This design was run with modified .lib files in place of the original ASAP7 PDK's. Gate delays, capacitances and power were changed (see the excerpt below), so these are not the results of the original ASAP7. The PDK's .lef, .gds and wire RC files are unchanged.

===== config.mk =====
export PLATFORM = asap7
export DESIGN_NAME = instr_fetch_unit
export DESIGN_NICKNAME = d
export VERILOG_FILES = /design/src/rtl/instr_fetch_unit.sv
export SDC_FILE = /design/constraint.sdc
export NUM_CORES = 1
export LEC_CHECK = 0
export BC_NLDM_LIB_FILES = /design/modified/asap7sc7p5t_AO_RVT_FF_nldm_211120.lib /design/modified/asap7sc7p5t_INVBUF_RVT_FF_nldm_220122.lib /design/modified/asap7sc7p5t_OA_RVT_FF_nldm_211120.lib /design/modified/asap7sc7p5t_SIMPLE_RVT_FF_nldm_211120.lib /design/modified/asap7sc7p5t_SEQ_RVT_FF_nldm_220123.lib
export BUFFER_PORTS_ARGS = -buffer_cell BUFx2_ASAP7_75t_R
export CAP_MARGIN = 30
export CORE_MARGIN = 1
export CORE_UTILIZATION = 25
export CORNER = BC
export DETAILED_ROUTE_END_ITERATION = 8
export PLACE_DENSITY_LB_ADDON = 0.25
export SLEW_MARGIN = 15
export SYNTH_ARGS = -nofsm -noshare
export SYNTH_HDL_FRONTEND = slang
export SYNTH_SLANG_ARGS = --single-unit

===== constraint.sdc =====
# times in ps, capacitances in fF
create_clock -name clk -period 450 [get_ports clk]
set_input_delay 45 -clock clk [delete_from_list [all_inputs] [get_ports clk]]
set_output_delay 45 -clock clk [all_outputs]
set_load 1 [all_outputs]

===== src/rtl/instr_fetch_unit.sv =====
// ---------------------------------------------------------------------------
// instr_fetch_unit
//
// Fetch stage sitting directly after the PC/next-PC logic. It owns the
// architectural fetch PC. It keeps at most one instruction-memory request
// outstanding over a req/gnt/rvalid handshake. Each fetched word is handed
// to decode, together with its PC, over a valid/ready handshake.
//
// Branch redirects can arrive in any live state. A redirect that lands
// while a request is outstanding marks that request as squashed, and its
// response is dropped when it returns. A redirect to a target that is not
// word aligned is a fault. A request that is never answered within MAX_WAIT
// cycles is also a fault. Both faults are sticky, and only reset clears them.
//
// Parameters
//   XLEN      width of the PC and of the memory address
//   RESET_PC  fetch PC loaded by reset
//   MAX_WAIT  WAIT cycles allowed without rvalid before a timeout (1..255)
//
// Ports
//   clk              rising-edge clock
//   reset            synchronous, active-high reset
//   redirect_valid   branch taken this cycle
//   redirect_target  new fetch PC for the redirect
//   imem_req         memory request valid (only in REQ)
//   imem_addr        request address, always equal to pc
//   imem_gnt         memory accepted the request this cycle
//   imem_rvalid      read data valid
//   imem_rdata       read data
//   instr_valid      instruction available to decode
//   instr            fetched instruction
//   instr_pc         PC of instr
//   instr_ready      decode accepts instr
//   pc               current fetch PC
//   fetch_fault      sticky fault flag
//   fault_cause      01 = misaligned redirect target, 10 = memory timeout
// ---------------------------------------------------------------------------
module instr_fetch_unit #(
  parameter int unsigned     XLEN     = 64,
  parameter logic [XLEN-1:0] RESET_PC = '0,
  parameter int unsigned     MAX_WAIT = 15
) (
  input  logic            clk,
  input  logic            reset,
  input  logic            redirect_valid,
  input  logic [XLEN-1:0] redirect_target,
  output logic            imem_req,
  output logic [XLEN-1:0] imem_addr,
  input  logic            imem_gnt,
  input  logic            imem_rvalid,
  input  logic [31:0]     imem_rdata,
  output logic            instr_valid,
  output logic [31:0]     instr,
  output logic [XLEN-1:0] instr_pc,
  input  logic            instr_ready,
  output logic [XLEN-1:0] pc,
  output logic            fetch_fault,
  output logic [1:0]      fault_cause
);

  typedef enum logic [2:0] {
    ST_IDLE,
    ST_REQ,
    ST_WAIT,
    ST_OUT,
    ST_FAULT
  } state_e;

  localparam logic [1:0] CAUSE_NONE     = 2'b00;
  localparam logic [1:0] CAUSE_MISALIGN = 2'b01;
  localparam logic [1:0] CAUSE_TIMEOUT  = 2'b10;

  localparam logic [7:0] MAX_WAIT_C = 8'(MAX_WAIT);

  // -------------------------------------------------------------------------
  // State
  // -------------------------------------------------------------------------
  state_e          state_q,       state_d;
  logic [XLEN-1:0] pc_q,          pc_d;
  logic [31:0]     instr_q,       instr_d;
  logic [XLEN-1:0] instr_pc_q,    instr_pc_d;
  logic            squash_q,      squash_d;
  logic [7:0]      wait_cnt_q,    wait_cnt_d;
  logic [1:0]      fault_cause_q, fault_cause_d;
  logic            imem_req_q,    imem_req_d;
  logic            instr_valid_q, instr_valid_d;
  logic            fetch_fault_q, fetch_fault_d;

  // A redirect whose target is not word aligned. It beats gnt and rvalid
  // in the same cycle.
  logic bad_redirect;
  assign bad_redirect = redirect_valid && (redirect_target[1:0] != 2'b00);

  // -------------------------------------------------------------------------
  // Next-state logic
  // -------------------------------------------------------------------------
  always_comb begin
    // NOTE: every variable gets a default before the case, so no path
    // leaves one unassigned and no latch is inferred.
    state_d       = state_q;
    pc_d          = pc_q;
    instr_d       = instr_q;
    instr_pc_d    = instr_pc_q;
    squash_d      = squash_q;
    wait_cnt_d    = wait_cnt_q;
    fault_cause_d = fault_cause_q;

    case (state_q)
      ST_IDLE: begin
        if (bad_redirect) begin
          state_d       = ST_FAULT;
          fault_cause_d = CAUSE_MISALIGN;
        end else begin
          if (redirect_valid) begin
            pc_d = redirect_target;
          end
          state_d = ST_REQ;
        end
      end

      ST_REQ: begin
        if (bad_redirect) begin
          state_d       = ST_FAULT;
          fault_cause_d = CAUSE_MISALIGN;
        end else if (imem_gnt) begin
          state_d    = ST_WAIT;
          wait_cnt_d = '0;
          if (redirect_valid) begin
            // The memory accepted the old address. Its response must be
            // dropped when it arrives.
            pc_d     = redirect_target;
            squash_d = 1'b1;
          end else begin
            squash_d = 1'b0;
          end
        end else if (redirect_valid) begin
          // The memory accepted nothing, so the request can retarget
          // in place.
          pc_d = redirect_target;
        end
      end

      ST_WAIT: begin
        wait_cnt_d = wait_cnt_q + 8'd1;
        if (bad_redirect) begin
          state_d       = ST_FAULT;
          fault_cause_d = CAUSE_MISALIGN;
        end else if (redirect_valid) begin
          pc_d = redirect_target;
          if (imem_rvalid) begin
            // The response for the old PC arrives with the redirect. Drop it
            // and fetch the target immediately.
            squash_d = 1'b0;
            state_d  = ST_REQ;
          end else begin
            squash_d = 1'b1;
            if (wait_cnt_d == MAX_WAIT_C) begin
              state_d       = ST_FAULT;
              fault_cause_d = CAUSE_TIMEOUT;
            end
          end
        end else if (imem_rvalid) begin
          if (squash_q) begin
            squash_d = 1'b0;
            state_d  = ST_REQ;
          end else begin
            instr_d    = imem_rdata;
            instr_pc_d = pc_q;
            pc_d       = pc_q + XLEN'(4);
            state_d    = ST_OUT;
          end
        end else if (wait_cnt_d == MAX_WAIT_C) begin
          state_d       = ST_FAULT;
          fault_cause_d = CAUSE_TIMEOUT;
        end
      end

      ST_OUT: begin
        // A redirect in the same cycle as the handshake still counts the
        // instruction as consumed. Either way the next step is a new request.
        if (bad_redirect) begin
          state_d       = ST_FAULT;
          fault_cause_d = CAUSE_MISALIGN;
        end else if (redirect_valid) begin
          pc_d    = redirect_target;
          state_d = ST_REQ;
        end else if (instr_ready) begin
          state_d = ST_REQ;
        end
      end

      ST_FAULT: begin
        // Terminal state. Redirects and responses are ignored until reset.
        state_d = ST_FAULT;
      end

      default: begin
        state_d = ST_IDLE;
      end
    endcase

    // The handshake outputs are registered and are decoded from the next
    // state, so they line up with state_q after the edge.
    imem_req_d    = (state_d == ST_REQ);
    instr_valid_d = (state_d == ST_OUT);
    fetch_fault_d = (state_d == ST_FAULT);
  end

  // -------------------------------------------------------------------------
  // Registers
  // -------------------------------------------------------------------------
  always_ff @(posedge clk) begin
    // NOTE: non-blocking assignments. Every flop samples the values from
    // before the edge, whatever order the statements are written in.
    if (reset) begin
      state_q       <= ST_IDLE;
      pc_q          <= RESET_PC;
      instr_q       <= '0;
      instr_pc_q    <= '0;
      squash_q      <= 1'b0;
      wait_cnt_q    <= '0;
      fault_cause_q <= CAUSE_NONE;
      imem_req_q    <= 1'b0;
      instr_valid_q <= 1'b0;
      fetch_fault_q <= 1'b0;
    end else begin
      state_q       <= state_d;
      pc_q          <= pc_d;
      instr_q       <= instr_d;
      instr_pc_q    <= instr_pc_d;
      squash_q      <= squash_d;
      wait_cnt_q    <= wait_cnt_d;
      fault_cause_q <= fault_cause_d;
      imem_req_q    <= imem_req_d;
      instr_valid_q <= instr_valid_d;
      fetch_fault_q <= fetch_fault_d;
    end
  end

  // -------------------------------------------------------------------------
  // Outputs
  // -------------------------------------------------------------------------
  assign imem_req    = imem_req_q;
  assign imem_addr   = pc_q;
  assign pc          = pc_q;
  assign instr_valid = instr_valid_q;
  assign instr       = instr_q;
  assign instr_pc    = instr_pc_q;
  assign fetch_fault = fetch_fault_q;
  assign fault_cause = fault_cause_q;

endmodule

===== asap7_excerpts/config.mk =====
# Some lines of asap7/config.mk
# A value set with ?= is a default, which the design's own settings replace.
export DONT_USE_CELLS          = *x1p*_ASAP7* *xp*_ASAP7*
export DONT_USE_CELLS          += SDF* ICG*
export IO_PLACER_H             ?= M4
export IO_PLACER_V             ?= M5
export PLACE_DENSITY ?= 0.60
export MIN_ROUTING_LAYER       ?= M2
export MIN_CLK_ROUTING_LAYER   ?= M4
export MAX_ROUTING_LAYER       ?= M7

===== asap7_excerpts/tech.lef =====
# Some lines of asap7/lef/asap7_tech_1x_201209.lef
LAYER M1
  TYPE ROUTING ;
  DIRECTION VERTICAL ;
  PITCH 0.036 ;
  WIDTH 0.018 ;
END M1
LAYER M2
  TYPE ROUTING ;
  DIRECTION HORIZONTAL ;
  WIDTH 0.018 ;
  PITCH 0.045 0.036 ;
END M2
LAYER M3
  TYPE ROUTING ;
  DIRECTION VERTICAL ;
  PITCH 0.036 ;
  WIDTH 0.018 ;
END M3
LAYER M4
  TYPE ROUTING ;
  DIRECTION HORIZONTAL ;
  PITCH 0.048 ;
  WIDTH 0.024 ;
END M4
LAYER M5
  TYPE ROUTING ;
  DIRECTION VERTICAL ;
  PITCH 0.048 ;
  WIDTH 0.024 ;
END M5
LAYER M6
  TYPE ROUTING ;
  DIRECTION HORIZONTAL ;
  PITCH 0.064 ;
  WIDTH 0.032 ;
END M6
LAYER M7
  TYPE ROUTING ;
  DIRECTION VERTICAL ;
  PITCH 0.064 ;
  WIDTH 0.032 ;
  TYPE ROUTING ;
  DIRECTION VERTICAL ;
END M7
# Some lines of asap7/lef/asap7sc7p5t_28_R_1x_220121a.lef
SITE asap7sc7p5t
  CLASS CORE ;
  SIZE 0.054 BY 0.270 ;
END asap7sc7p5t

===== asap7_excerpts/setRC.tcl =====
# Some lines of asap7/setRC.tcl
# kohm/um and fF/um, for estimates until the routed wires are extracted.
set_layer_rc -layer M2 -resistance 4.62311E-02 -capacitance 1.84542E-01
set_layer_rc -layer M3 -resistance 3.63251E-02 -capacitance 1.53955E-01
set_layer_rc -layer M4 -resistance 2.03083E-02 -capacitance 1.89434E-01
set_layer_rc -layer M5 -resistance 1.93005E-02 -capacitance 1.71593E-01
set_layer_rc -layer M6 -resistance 1.18619E-02 -capacitance 1.76146E-01
set_layer_rc -layer M7 -resistance 1.25311E-02 -capacitance 1.47030E-01
set_wire_rc -signal -resistance 3.23151E-02 -capacitance 1.73323E-01
set_wire_rc -clock -resistance 5.13971E-02 -capacitance 1.44549E-01

===== asap7_excerpts/modified/cells.lib =====
/* modified .lib (not the original values) */
/* An excerpt, not the whole library; the values are the modified ones that the flow read. Cells:
   for some kinds of gate, the type with the most total area after synthesis of the first run. It
   also covers part of the worst setup path after synthesis of the first run. Delay tables are given
   for some arcs of that path, cut to the rows and columns near its slews and loads. Further tables
   are examples, with their first few index points only. All files have the units and conditions of
   the first. Other cells, attributes and tables are omitted. */
/* /design/modified/asap7sc7p5t_AO_RVT_FF_nldm_211120.lib (modified) */
library (asap7sc7p5t_AO_RVT_FF_nldm_211120) {
  delay_model : table_lookup;
  capacitive_load_unit (1,ff);
  leakage_power_unit : "1pW";
  time_unit : "1ps";
  voltage_unit : "1V";
  input_threshold_pct_fall : 50;
  input_threshold_pct_rise : 50;
  nom_voltage : 0.77;
  output_threshold_pct_fall : 50;
  output_threshold_pct_rise : 50;
  slew_lower_threshold_pct_fall : 10;
  slew_lower_threshold_pct_rise : 10;
  slew_upper_threshold_pct_fall : 90;
  slew_upper_threshold_pct_rise : 90;
  lu_table_template (delay_template_7x7_x1) {
    variable_1 : input_net_transition;
    variable_2 : total_output_net_capacitance;
  }
  power_lut_template (power_template_7x7_x1) {
    variable_1 : input_transition_time;
    variable_2 : total_output_net_capacitance;
  }
  cell (AO21x1_ASAP7_75t_R) {
    area : 0.08748;
    leakage_power () {
      value : 94.3174;
    }
    pin (Y) {
      direction : output;
      function : "(A1 * A2) + (B)";
      timing () {
        related_pin : "A1";
        timing_sense : positive_unate;
        timing_type : combinational;
        cell_rise (delay_template_7x7_x1) {
          index_1 ("5, 10");
          index_2 ("0.72, 1.44, 2.88");
          values ( \
            "12.7977, 15.1586, 19.3874", \
            "13.709, 16.0737, 20.2968" \
          );
        }
      }
      internal_power () {
        related_pin : "B";
        when : "(!A1 * !A2)";
        rise_power (power_template_7x7_x1) {
          index_1 ("5, 10, 20");
          index_2 ("0.72, 1.44, 2.88");
          values ( \
            "0.155704, 0.163029, 0.169381", \
            "0.148228, 0.154255, 0.16083", \
            "0.14385, 0.149314, 0.156257" \
          );
        }
      }
    }
    pin (A1) {
      direction : input;
      capacitance : 0.79361;
    }
    pin (A2) {
      direction : input;
      capacitance : 0.811741;
    }
    pin (B) {
      direction : input;
      capacitance : 0.812113;
    }
  }
}
/* /design/modified/asap7sc7p5t_INVBUF_RVT_FF_nldm_220122.lib (modified) */
library (asap7sc7p5t_INVBUF_RVT_FF_nldm_211120) {
  lu_table_template (delay_template_7x7_x1) {
    variable_1 : input_net_transition;
    variable_2 : total_output_net_capacitance;
  }
  cell (BUFx2_ASAP7_75t_R) {
    area : 0.0729;
    leakage_power () {
      value : 103.505;
    }
    pin (Y) {
      direction : output;
      function : "A";
    }
    pin (A) {
      direction : input;
      capacitance : 0.502027;
    }
  }
  cell (BUFx3_ASAP7_75t_R) {
    area : 0.08748;
    pin (Y) {
      direction : output;
      function : "A";
      timing () {
        related_pin : "A";
        timing_sense : positive_unate;
        timing_type : combinational;
        cell_fall (delay_template_7x7_x1) {
          index_1 ("5, 10, 20");
          index_2 ("2.88, 5.76, 11.52, 23.04");
          values ( \
            "11.9936, 14.3568, 18.5308, 26.4271", \
            "13.3987, 15.756, 19.9317, 27.8399", \
            "16.0787, 18.4405, 22.6273, 30.5292" \
          );
        }
      }
    }
    pin (A) {
      direction : input;
      capacitance : 0.603356;
    }
  }
  cell (INVx1_ASAP7_75t_R) {
    area : 0.04374;
    leakage_power () {
      value : 38.4871;
    }
    pin (Y) {
      direction : output;
      function : "!A";
      timing () {
        related_pin : "A";
        timing_sense : negative_unate;
        timing_type : combinational;
        cell_rise (delay_template_7x7_x1) {
          index_1 ("5, 10, 20");
          index_2 ("0.72, 1.44");
          values ( \
            "5.81731, 8.02926", \
            "7.47277, 9.91282", \
            "9.81556, 13.0567" \
          );
        }
      }
    }
    pin (A) {
      direction : input;
      capacitance : 0.608507;
    }
  }
}
/* /design/modified/asap7sc7p5t_OA_RVT_FF_nldm_211120.lib (modified) */
library (asap7sc7p5t_OA_RVT_FF_nldm_211120) {
  lu_table_template (delay_template_7x7_x1) {
    variable_1 : input_net_transition;
    variable_2 : total_output_net_capacitance;
  }
  power_lut_template (power_template_7x7_x1) {
    variable_1 : input_transition_time;
    variable_2 : total_output_net_capacitance;
  }
  cell (OA211x2_ASAP7_75t_R) {
    area : 0.11664;
    leakage_power () {
      value : 127.449;
    }
    pin (Y) {
      direction : output;
      function : "(A1 * B * C) + (A2 * B * C)";
      internal_power () {
        related_pin : "C";
        when : "(!A1 * A2 * B)";
        rise_power (power_template_7x7_x1) {
          index_1 ("5, 10, 20");
          index_2 ("1.44, 2.88, 5.76");
          values ( \
            "0.457136, 0.469087, 0.48748", \
            "0.452897, 0.464443, 0.482995", \
            "0.447635, 0.457389, 0.463078" \
          );
        }
      }
    }
    pin (A1) {
      direction : input;
      capacitance : 0.616929;
    }
    pin (A2) {
      direction : input;
      capacitance : 0.650278;
    }
    pin (B) {
      direction : input;
      capacitance : 0.498199;
    }
    pin (C) {
      direction : input;
      capacitance : 0.509878;
    }
  }
  cell (OA31x2_ASAP7_75t_R) {
    area : 0.2187;
    pin (Y) {
      direction : output;
      function : "(A1 * B1) + (A2 * B1) + (A3 * B1)";
      timing () {
        related_pin : "A2";
        timing_sense : positive_unate;
        timing_type : combinational;
        cell_rise (delay_template_7x7_x1) {
          index_1 ("20, 40, 80");
          index_2 ("1.44, 2.88");
          values ( \
            "35.101, 39.109", \
            "42.4164, 46.4978", \
            "52.5221, 56.7266" \
          );
        }
      }
    }
    pin (A1) {
      direction : input;
      capacitance : 1.11362;
    }
    pin (A2) {
      direction : input;
      capacitance : 1.11853;
    }
    pin (A3) {
      direction : input;
      capacitance : 1.32091;
    }
    pin (B1) {
      direction : input;
      capacitance : 0.634027;
    }
  }
}
/* /design/modified/asap7sc7p5t_SIMPLE_RVT_FF_nldm_211120.lib (modified) */
library (asap7sc7p5t_SIMPLE_RVT_FF_nldm_250407) {
  lu_table_template (delay_template_7x7) {
    variable_1 : input_net_transition;
    variable_2 : total_output_net_capacitance;
  }
  cell (AND2x2_ASAP7_75t_R) {
    area : 0.08748;
    cell_leakage_power : 83.1644;
    leakage_power () {
      value : 83.1644;
    }
    pin (Y) {
      direction : output;
      function : "(A * B)";
      timing () {
        related_pin : "A";
        timing_sense : positive_unate;
        timing_type : combinational;
        cell_rise (delay_template_7x7) {
          index_1 ("5, 10, 20");
          index_2 ("1.44, 2.88");
          values ( \
            "12.1676, 14.2511", \
            "12.9798, 15.0613", \
            "14.4292, 16.5217" \
          );
        }
      }
    }
    pin (A) {
      direction : input;
      capacitance : 0.542906;
    }
    pin (B) {
      direction : input;
      capacitance : 0.553931;
    }
  }
  cell (NAND2x1_ASAP7_75t_R) {
    area : 0.08748;
    cell_leakage_power : 97.1203;
    leakage_power () {
      value : 97.1203;
    }
    pin (Y) {
      direction : output;
      function : "(!A) + (!B)";
      timing () {
        related_pin : "A";
        timing_sense : negative_unate;
        timing_type : combinational;
        cell_rise (delay_template_7x7) {
          index_1 ("5, 10");
          index_2 ("0.72, 1.44, 2.88");
          values ( \
            "8.22024, 10.3426, 14.4683", \
            "9.95762, 12.0927, 16.2464" \
          );
        }
      }
    }
    pin (A) {
      direction : input;
      capacitance : 0.971082;
    }
    pin (B) {
      direction : input;
      capacitance : 0.972495;
    }
  }
  cell (NOR2x1_ASAP7_75t_R) {
    area : 0.08748;
    cell_leakage_power : 85.7823;
    leakage_power () {
      value : 85.7823;
    }
    pin (Y) {
      direction : output;
      function : "(!A * !B)";
    }
    pin (A) {
      direction : input;
      capacitance : 1.22017;
    }
    pin (B) {
      direction : input;
      capacitance : 1.23669;
    }
  }
  cell (NOR3x1_ASAP7_75t_R) {
    area : 0.16038;
    pin (Y) {
      direction : output;
      function : "(!A * !B * !C)";
      timing () {
        related_pin : "C";
        timing_sense : negative_unate;
        timing_type : combinational;
        cell_rise (delay_template_7x7) {
          index_1 ("20, 40");
          index_2 ("0.72, 1.44");
          values ( \
            "16.1326, 19.1851", \
            "18.8536, 22.3254" \
          );
        }
      }
    }
    pin (A) {
      direction : input;
      capacitance : 1.60746;
    }
    pin (B) {
      direction : input;
      capacitance : 1.56407;
    }
    pin (C) {
      direction : input;
      capacitance : 1.52006;
    }
  }
  cell (OR3x1_ASAP7_75t_R) {
    area : 0.08748;
    pin (Y) {
      direction : output;
      function : "(A) + (B) + (C)";
      timing () {
        related_pin : "A";
        timing_sense : positive_unate;
        timing_type : combinational;
        cell_fall (delay_template_7x7) {
          index_1 ("20, 40, 80");
          index_2 ("0.72, 1.44, 2.88, 5.76, 11.52");
          values ( \
            "29.1443, 32.5138, 38.1368, 47.8961, 65.95", \
            "35.0238, 38.5077, 44.2754, 54.2325, 72.387", \
            "43.7658, 47.3202, 53.1289, 63.1256, 81.5674" \
          );
        }
      }
    }
    pin (A) {
      direction : input;
      capacitance : 0.634084;
    }
    pin (B) {
      direction : input;
      capacitance : 0.594791;
    }
    pin (C) {
      direction : input;
      capacitance : 0.62688;
    }
  }
  cell (OR4x1_ASAP7_75t_R) {
    area : 0.10206;
    cell_leakage_power : 99.0206;
    leakage_power () {
      value : 99.0206;
    }
    pin (Y) {
      direction : output;
      function : "(A) + (B) + (C) + (D)";
    }
    pin (A) {
      direction : input;
      capacitance : 0.637222;
    }
    pin (B) {
      direction : input;
      capacitance : 0.595236;
    }
    pin (C) {
      direction : input;
      capacitance : 0.593964;
    }
    pin (D) {
      direction : input;
      capacitance : 0.61153;
    }
  }
  cell (OR5x1_ASAP7_75t_R) {
    area : 0.11664;
    pin (Y) {
      direction : output;
      function : "(A) + (B) + (C) + (D) + (E)";
      timing () {
        related_pin : "D";
        timing_sense : positive_unate;
        timing_type : combinational;
        cell_fall (delay_template_7x7) {
          index_1 ("5, 10, 20");
          index_2 ("1.44, 2.88, 5.76");
          values ( \
            "45.1311, 51.9383, 63.1505", \
            "46.3655, 53.1553, 64.3801", \
            "48.5478, 55.3337, 66.5606" \
          );
        }
      }
    }
    pin (A) {
      direction : input;
      capacitance : 0.55032;
    }
    pin (B) {
      direction : input;
      capacitance : 0.506804;
    }
    pin (C) {
      direction : input;
      capacitance : 0.50486;
    }
    pin (D) {
      direction : input;
      capacitance : 0.505254;
    }
    pin (E) {
      direction : input;
      capacitance : 0.5448;
    }
  }
}
/* /design/modified/asap7sc7p5t_SEQ_RVT_FF_nldm_220123.lib (modified) */
library (asap7sc7p5t_SEQ_RVT_FF_nldm_220123) {
  lu_table_template (delay_template_7x7) {
    variable_1 : input_net_transition;
    variable_2 : total_output_net_capacitance;
  }
  power_lut_template (passive_power_template_7x1) {
    variable_1 : input_transition_time;
  }
  cell (DFFHQNx1_ASAP7_75t_R) {
    area : 0.2916;
    leakage_power () {
      value : 134.121;
    }
    pin (QN) {
      direction : output;
      function : "IQN";
      timing () {
        related_pin : "CLK";
        timing_sense : non_unate;
        timing_type : rising_edge;
        cell_fall (delay_template_7x7) {
          index_1 ("5, 10");
          index_2 ("1.44, 2.88, 5.76");
          values ( \
            "41.1574, 47.8003, 57.9893", \
            "42.9147, 49.5592, 59.7471" \
          );
        }
      }
    }
    pin (CLK) {
      direction : input;
      capacitance : 0.574211;
      internal_power () {
        when : "(!D * !QN)";
        fall_power (passive_power_template_7x1) {
          index_1 ("5, 10, 20");
          values ( \
            "0.978117, 0.970222, 0.963195" \
          );
        }
      }
    }
    pin (D) {
      direction : input;
      capacitance : 0.683485;
    }
    ff (IQN,IQNN) {
      clocked_on : "CLK";
      next_state : "!D";
    }
  }
}

The following results are with the modified .lib, not the original.
Use of the excerpt's cells after synthesis of the first run:

Cells by type
* DFFHQNx1: count 176, area of all instances 51.322 um2
* AO21x1: count 165, area of all instances 14.434 um2
* OA211x2: count 108, area of all instances 12.597 um2
* BUFx2: count 159, area of all instances 11.591 um2
* INVx1: count 190, area of all instances 8.311 um2
* OR4x1: count 56, area of all instances 5.715 um2
* OR3x1: count 55, area of all instances 4.811 um2
* NAND2x1: count 35, area of all instances 3.062 um2
* NOR2x1: count 29, area of all instances 2.537 um2
* AND2x2: count 27, area of all instances 2.362 um2
* OR5x1: count 12, area of all instances 1.400 um2
* NOR3x1: count 3, area of all instances 0.481 um2
* OA31x2: count 2, area of all instances 0.437 um2
* BUFx3: count 2, area of all instances 0.175 um2
* types not in the excerpt (16): count 189, area of all instances 21.156 um2
* total: count 1208, area of all instances 140.391 um2

Worst setup path after synthesis of the first run, arc by arc:

No wires, ideal clock.

* path kind: register -> register
* launch clock arrival: 0.0 ps

Arcs
* DFFHQNx1: timing arc CLK to QN, transitions rise to fall, input slew 0.0 ps, output load 3.84 fF, arc delay 49.4 ps
* OR3x1: timing arc A to Y, transitions fall to fall, input slew 33.6 ps, output load 4.97 fF, arc delay 49.5 ps
* OR3x1: timing arc C to Y, transitions fall to fall, input slew 38.4 ps, output load 5.31 fF, arc delay 50.2 ps
* OR3x1: timing arc A to Y, transitions fall to fall, input slew 40.5 ps, output load 0.60 fF, arc delay 34.6 ps
* BUFx3: timing arc A to Y, transitions fall to fall, input slew 11.6 ps, output load 6.12 fF, arc delay 16.4 ps
* OR5x1: timing arc D to Y, transitions fall to fall, input slew 11.6 ps, output load 2.84 fF, arc delay 53.3 ps
* NOR3x1: timing arc C to Y, transitions fall to rise, input slew 29.8 ps, output load 1.10 fF, arc delay 19.2 ps
* OA31x2: timing arc A2 to Y, transitions rise to rise, input slew 22.9 ps, output load 0.68 fF, arc delay 34.1 ps

* arrival time: 306.7 ps
* required time: 432.7 ps
* path slack: 126.0 ps

The following results are with the modified .lib, not the original.
==> flow_summary.toml, run 1 <==
[power_and_ir_drop]
cellLeakagePower_nw = 122.8
total_power_mw = 1.940
peakVddDrop_mv = 3.730
power_density_nw_per_um2 = 11580

[global_route]
grt_pass1_wl_um = 6723
grt_usage_pct = 8.312
grt_max_degree = 65
overflow = 0
grt_pass1_vias = 11060

[sta]
hold_viol_final = 0
worst_slew_pin_slew_ps = 172.6
slew_viol_final = 0
final.setup_skew_ps = 6.182
period_share_pct = 82.20
fin_crit_ps = 369.9
fmax_mhz = 2703
max-slew-margin-rel_pct = 46.06
setup-tns-final_ps = 0
setup_viol = 0
grt_setup_unrepaired = "no"

[setup_path]
crit-reg2reg-launch = "imem_addr[11]"
arrival_ps = 408
required_ps = 488
cp-start-kind = "register"
reg2reg_to = "imem_addr[58]"
r2r_setup_slack_ps = 80
reg2reg_depth = 6
crit_path_end_kind = "register"
crit_type = "register to register"
cp_max_fo = 8

[detailed_routing]
postRouteAntennaNets = 0
wl_um = 4638
num_vias = 12340
wl_per_cell_um = 2.897
via_per_inst = 7.708
drc = 0
wl_m2_um = 1888
wl_m4_um = 479
drt_pass1_iterations = 4
drt_iter0_markers = 200
wl_m3_um = 2060

[logic_synthesis]
synth_nets = 1310
yosysSeqAreaShare_pct = 36.56
ys_types = 30
synthCells = 1208
synth.avg_cell_area_um2 = 0.1162
synth-seq-cells = 176
yosys-top-cells-area = "DFFHQNx1 37%, AO21x1 10%, OA211x2 9.0%, BUFx2 8.3%, INVx1 5.9%"
yosys.area.top_type_share_pct = 36.56
synth.largest_area_cell = "DFFHQNx1"
yosys_warnings = 1
syn_area_um2 = 140.4

[clock_tree]
clk_latency_ps = 53
clkTransAtPathRegs_ps = 11
cts_tree = "built"
htreeDepth = 4
clock_sinks = 176
clock_path_buffers = 2
post-cts-setup-buffers = 0
clockRootBuffer = "BUFx8"
cts_made_buffers = 17
ctsResizeCount = 0
postCtsHoldBufs = 0

[floorplanning]
die_area_um2 = 660.3
start_util_pct = 25.27
num_rows = 87
core_um2 = 555.6
ios = 331
die_x_um = 25.70
die_h_um = 25.70

[cells_and_area]
layout_commonest_cell = "BUFx2"
final_cell_mix = "330 x BUFx2, 189 x INVx1, 176 x DFFHQNx1, 165 x AO21x1, 108 x OA211x2"
multi_input_area_um2 = 68.91
nets = 1516
finalInstanceArea_um2 = 167.6
num_antenna_cells = 0
nFillCells = 2652
drive_gt1_share_pct = 40.29
areaGrowthSynthToFinish_pct = 19.38
ff_latch_area_um2 = 51.32

[hold_path]
holdPathEnd = "imem_addr[52]"
min_from = "redirect_target[52]"
hold_class = "input port to register"
min_path_cells = 3

[job]
max_cap_violations = 0

[outcome]
status = "finished clean"

[place]
gp_congestion = 0.5610
place_area_um2 = 159.7
portBuffers = 330
dp_hpwl_um = 3384
-- critical path, stage by stage (launching register included) --
cell and delay (ps):
DFFHQNx1 62, OR4x1 54, OR4x1 52, OR3x1 60, OR5x1 64, NOR3x1 20
OA31x2 39
-- area by class of cell --
| type | instances | share of cell area (%) |
|---|---|---|
| Inverter | 191 | 5.011 |
| Sequential cell | 176 | 30.62 |
| Multi-Input combinational cell | 679 | 41.11 |
| Clock buffer | 17 | 3.167 |
| Timing Repair Buffer | 349 | 15.49 |
| Clock inverter | 15 | 1.575 |
| Tap cell | 174 | 3.027 |
-- per-stage QoR --
step           hold slack (ps)  std cells  setup WS [ps]  util, %
2_1_floorplan            45.47       1208          126.0        -
4_1_cts                  9.631       1601          83.64    30.17
5_1_grt                  9.732       1601          73.88    30.17
6_report                 14.71       1601          80.10    30.17
3_5_place_dp             48.46       1569          84.90    28.74
3_3_place_gp             47.49       1569          87.80    28.74
-- worst max path at each step --
stage	from	end	depth (start not counted)
6_report	imem_addr[11]	imem_addr[58]	6
5_1_grt	imem_addr[11]	imem_addr[58]	6
4_1_cts	imem_addr[11]	imem_addr[58]	6
3_5_place_dp	imem_addr[11]	imem_addr[58]	6
3_3_place_gp	imem_addr[2]	imem_addr[58]	6
2_1_floorplan	imem_addr[2]	imem_addr[58]	7
-- report_power, final --
part | total [mW] | internal [mW] | switching, mW
logic | 0.247 | 0.137 | 0.110
registers | 0.855 | 0.830 | 0.0245
clock network | 0.838 | 0.534 | 0.304
-- sequential cells by signal, summed over array words and instances (netlist names) --
register and flops:
wait_cnt_q 8, fault_cause 2, squash_q 1, fetch_fault 1
imem_req 1, imem_addr 64, instr_pc 64, instr_valid 1
state_q 2, instr 32
-- routing by layer --
metal,vias up,share of wire (%),global-route usage [%]
M4,178,10,3.862
M7,-,0,0
M6,0,0,0
M3,855,44,15.07
M2,6733,41,19.08
M1,4574,-,-
M5,0,4.5,2.912
-- Yosys cell counts --
cell / n
INVx1: 190
DFFHQNx1: 176
AO21x1: 165
BUFx2: 159
OA211x2: 108
OR4x1: 56
OR3x1: 55
NAND2x1: 35
OA21x2: 32
AO32x1: 29
NOR2x1: 29
AND2x2: 27
AOI21x1: 21
AND3x1: 20
OR2x2: 20
AO22x1: 16
OAI21x1: 15
AND4x1: 14
OR5x1: 12
AO221x1: 9
AND5x1: 3
AOI211x1: 3
AOI221x1: 3
NOR3x1: 3
BUFx3: 2
OA31x2: 2
BUFx4f: 1
INVx2: 1
NAND3x1: 1
OAI22x1: 1
-- kinds of logic (layout without fill, tap and decap cells) --
group	Yosys count	count (layout)	synth area share [%]
flip-flops	176	176	36.56
buffers and inverters	353	572	14.43
AND/OR/NAND/NOR	275	275	18.38
AO/OA/AOI/OAI	404	404	30.64
(Power assumes the default switching activity.)
==> run 2: changes to the inputs <==
- clock period: 450 -> 371 ps (I/O delays scaled with it)
The following results are with the modified .lib, not the original.
==> run 2 against run 1 <==
Register-to-register slack got worse by 76 ps. Flip-flop and latch count unchanged. Non-clock buffer count up 11. Cell area is 0.63% higher. Worst hold slack worse by 11 ps. Combinational power rose by 24%. Die area stayed put. Clock-buffer cell count rose by 1. Global-route usage shrank 0.14 points. Fmax up 0.78%. Via count shrank 1.1%. Critical path type unchanged. Largest cell class unchanged.
==> flow_summary.toml, run 2 (synthesis results as in run 1) <==
[sta]
worst_slew_pin_slew_ps = 275.3
fin_crit_ps = 367.0
setup_viol = 0
setup-tns-final_ps = 0
period_share_pct = 98.93
hold_viol_final = 0
final.setup_skew_ps = 7.313
fmax_mhz = 2725
grt_setup_unrepaired = "no"
slew_viol_final = 0
max-slew-margin-rel_pct = 13.96

[cells_and_area]
nets = 1527
drive_gt1_share_pct = 40.75
final_cell_mix = "331 x BUFx2, 189 x INVx1, 176 x DFFHQNx1, 165 x AO21x1, 108 x OA211x2"
layout_commonest_cell = "BUFx2"
nFillCells = 2625
post-route-util_pct = 30.35
num_antenna_cells = 0
areaGrowthSynthToFinish_pct = 20.13

[global_route]
grt_usage_pct = 8.176
grt_max_degree = 97
grt_pass1_vias = 11040
grt_pass1_wl_um = 6623
overflow = 0

[outcome]
status = "finished clean"

[clock_tree]
cts_made_buffers = 17
clk_latency_ps = 55
clock_path_buffers = 2
cts_tree = "built"
clockRootBuffer = "BUFx8"
postCtsHoldBufs = 0
clock_sinks = 176
htreeDepth = 4
post-cts-setup-buffers = 0
clkTransAtPathRegs_ps = 11
ctsResizeCount = 0

[floorplanning]
die_x_um = 25.70
ios = 331
start_util_pct = 25.27
die_area_um2 = 660.3
num_rows = 87
core_um2 = 555.6
die_h_um = 25.70

[detailed_routing]
postRouteAntennaNets = 0
wl_per_cell_um = 2.831
drc = 0
num_vias = 12200
wl_m2_um = 1900
wl_m4_um = 460
drt_iter0_markers = 214
wl_m3_um = 1999
wl_um = 4563
via_per_inst = 7.570
drt_pass1_iterations = 4

[setup_path]
cp-start-kind = "register"
cpMaxStageDelayCell = "OA211x2"
crit_path_end_kind = "register"
cp_common_cell = "OA211x2"
arrival_ps = 417
cp_slowest_stage_delay_ps = 100
crit_end = "imem_addr[57]"
cp_max_fo = 50
reg2reg_depth = 6
required_ps = 421
reg2reg_to = "imem_addr[57]"
startpoint = "fetch_fault"
crit-reg2reg-launch = "fetch_fault"
r2r_setup_slack_ps = 4
crit_type = "register to register"
cp_cell_sequence = "INVx1 > OA211x2 > OA21x2 > BUFx6f > OA211x2 > AO32x1"

[hold_path]
min_from = "redirect_target[31]"
hold_class = "input port to register"
min_path_cells = 3

[place]
gp_congestion = 0.5553
dp_hpwl_um = 3359
portBuffers = 330

[job]
max_cap_violations = 0

[power_and_ir_drop]
peakVddDrop_mv = 3.929
power_density_nw_per_um2 = 14050
cellLeakagePower_nw = 125.2
==> run 2: critical path: cells and delay by family, from the launching register on <==
family | cells | cell delay [ps]
buf+inv | 2 | 44
flops | 1 | 60
compound gates | 4 | 203
==> run 2: worst min-delay path by stage <==
stage | endpoint | slack, ps
2_1_floorplan | instr_pc[2] | 45
3_3_place_gp | instr_pc[2] | 47
6_report | imem_addr[31] | 4
3_5_place_dp | instr_pc[2] | 47
4_1_cts | imem_addr[35] | 3
5_1_grt | imem_addr[43] | 0.5
==> run 2: layout make-up <==
cell class / instances / area [um2] / area share (%)
clock buffer: 18 / 5.453 / 3.233
clock inverter: 14 / 2.420 / 1.435
inverter: 191 / 8.398 / 4.980
multi-input combinational: 679 / 68.91 / 40.86
sequential: 176 / 51.32 / 30.43
tap: 174 / 5.074 / 3.009
timing repair buffer: 360 / 27.08 / 16.05
==> run 2: metrics by stage <==
stage / setup slack, ps / power, mW / cells / instance area, um2 / hold slack [ps]
finish: 3.966 / 2.370 / 1612 / 168.6 / 4.207
global route: 5.135 / 2.426 / 1612 / 168.6 / 0.5440
CTS: 36.54 / 2.387 / 1611 / 168.6 / 2.632
detailed placement: 33.83 / 1.368 / 1579 / 160.7 / 46.95
global placement: 34.09 / 1.368 / 1579 / 160.7 / 47.27
floorplan: 46.99 / 1.276 / 1208 / 140.4 / 45.47
==> run 2: report_power, final <==
| part | internal (mW) | switching [mW] |
|---|---|---|
| Sequential | 1.01 | 0.0265 |
| Clock | 0.663 | 0.367 |
| Combinational | 0.171 | 0.136 |
| Total | 1.84 | 0.529 |
==> run 2: per-layer routing <==
metal  share of wire [%]  track usage (%)
M6                     0                0
M2                    42            18.79
M7                     0                0
M5                   4.4            3.189
M4                    10            3.712
M3                    44            14.64
==> run 3: changes to the inputs <==
- clock period: 371 -> 330 ps (I/O delays scaled with it)
The following results are with the modified .lib, not the original.
==> run 3 against run 2 <==
Global-route usage grew 0.26 points. Power up 13%. Flip-flop and latch count did not move. Worst setup slack lost 0.097 ps. Sequential power up 13%. Worst hold slack lost 2.1 ps. Critical endpoint is now imem_addr[58]. Critical path depth is the same. Cell area rose by 2.0%. Combinational power increased by 21%.
==> flow_summary.toml, run 3 (synthesis results as in run 1) <==
[outcome]
status = "finished clean"

[floorplanning]
die_x_um = 25.70
die_area_um2 = 660.3
num_rows = 87
start_util_pct = 25.27
ios = 331
core_um2 = 555.6
die_h_um = 25.70

[clock_tree]
htreeDepth = 4
clock_path_buffers = 2
clockRootBuffer = "BUFx8"
clock_sinks = 176
clkTransAtPathRegs_ps = 12
clk_latency_ps = 54
cts_tree = "built"
cts_made_buffers = 17
ctsResizeCount = 0

[power_and_ir_drop]
netSwitchingFraction_pct = 21.69
p_seq_share_pct = 43.0
cellLeakagePower_nw = 131.7
peakVddDrop_mv = 4.697
comb_power_share_pct = 13.8
power_density_nw_per_um2 = 15630
clockPowerShare_pct = 43.2
p_sw_mw = 0.5829
p_int_mw = 2.105

[detailed_routing]
drt_pass1_iterations = 4
drt_iter0_markers = 270
num_vias = 12560
wl_um = 4735
wl_m3_um = 2131
wl_m4_um = 509
postRouteAntennaNets = 0
drc = 0
wl_per_cell_um = 2.863
wl_m2_um = 1907
via_per_inst = 7.594

[setup_path]
arrival_ps = 364
path_buf_inv = 0
cp_max_fo = 6
crit-reg2reg-launch = "imem_addr[22]"
cp_slowest_stage_delay_ps = 60
cp_cell_sequence = "OR4x1 > OR5x1 > OR3x1 > OR5x1 > NOR3x1 > OA31x2"
reg2reg_to = "imem_addr[58]"
crit_path_end_kind = "register"
cp_common_cell = "OR5x1"
reg2reg_depth = 6
cpMaxStageDelayCell = "OR5x1"
crit_type = "register to register"
r2r_setup_slack_ps = 4
critPathTopFamily = "simple AND/OR/NAND/NOR gates"
cp-start-kind = "register"
required_ps = 368

[place]
portBuffers = 330
dp_hpwl_um = 3514
gp_congestion = 0.5664

[cells_and_area]
drive_gt1_share_pct = 42.43
final_cell_mix = "334 x BUFx2, 189 x INVx1, 176 x DFFHQNx1, 165 x AO21x1, 108 x OA211x2"
post-route-util_pct = 30.95
layout_commonest_cell = "BUFx2"
multi_input_area_um2 = 68.91
ff_latch_area_um2 = 51.32
nFillCells = 2616
num_antenna_cells = 0
nets = 1569
areaGrowthSynthToFinish_pct = 22.48

[hold_path]
min_path_cells = 3
holdPathEnd = "imem_addr[37]"
hold_class = "input port to register"
min_from = "redirect_target[37]"

[sta]
fmax_mhz = 3066
slew_viol_final = 0
final.setup_skew_ps = 7.384
worst_slew_pin_slew_ps = 175.0
setup_viol = 0
period_share_pct = 98.83
max-slew-margin-rel_pct = 45.31
hold_viol_final = 0
setup-tns-final_ps = 0
fin_crit_ps = 326.1
grt_setup_unrepaired = "no"

[global_route]
grt_usage_pct = 8.432
grt_pass1_wl_um = 6856
grt_max_degree = 97
overflow = 0
grt_pass1_vias = 11340

[job]
max_cap_violations = 0
==> run 3: changes by cell type in the layout (fill, tap and decap cells not counted), sizes merged <==
cell,previous run,this run
BUF,378,423
CKINVDC,4,1
==> run 3: worst max-delay path by stage <==
stage,startpoint,endpoint,slack (ps),cells after the start
floorplan,imem_addr[2],imem_addr[58],6,7
global placement,imem_addr[10],imem_addr[62],5,7
detailed placement,imem_addr[10],imem_addr[62],5,7
CTS,imem_addr[22],imem_addr[58],5,6
global route,imem_addr[22],imem_addr[58],0.6,6
finish,imem_addr[22],imem_addr[58],4,6
==> run 3: repair_timing <==
item | in CTS | in global routing
setup buffers | 0 | 0
endpoints found under the hold margin | 2 | 2
setup endpoints to repair | 0 | 0
hold buffers | 2 | 2
==> run 3: power groups by stage <==
stage	Combinational, mW	Clock (mW)	Sequential, mW
floorplan	0.249	0	1.19
global placement	0.369	0	1.19
detailed placement	0.368	0	1.19
CTS	0.370	1.18	1.16
global route	0.386	1.20	1.16
finish	0.370	1.16	1.16
==> run 3: final cells by class <==
class                           instances  share of cell area, %
Tap cell                              174                  2.951
Inverter                              191                  4.884
Clock inverter                         11                 0.7970
Multi-Input combinational cell        679                  40.07
Timing Repair Buffer                  402                  18.06
Clock buffer                           21                  3.392
Sequential cell                       176                  29.85
==> run 3: per-stage QoR <==
stage          hold slack [ps]  worst slack, ps  area, um2  total power [mW]  instances
2_1_floorplan            41.46            5.994      140.4             1.435       1208
3_3_place_gp             47.20            5.028      164.1             1.554       1617
3_5_place_dp             47.73            5.268      164.1             1.554       1617
4_1_cts                 0.9709            4.580      171.5             2.704       1651
5_1_grt                 0.1435           0.6161      172.0             2.746       1654
6_report                 2.129            3.870      172.0             2.688       1654
==> run 3: worst register-to-register path, stage by stage (launching register included) <==
cell      delay, ps
DFFHQNx1         50
OR4x1            46
OR5x1            50
OR3x1            47
OR5x1            62
NOR3x1           20
OA31x2           37
==> run 3: per-layer routing <==
metal | track usage (%) | share of wire [%]
M7 | 0 | 0
M6 | 0 | 0
M5 | 2.773 | 3.9
M4 | 3.909 | 11
M3 | 15.56 | 45
M2 | 19.21 | 40
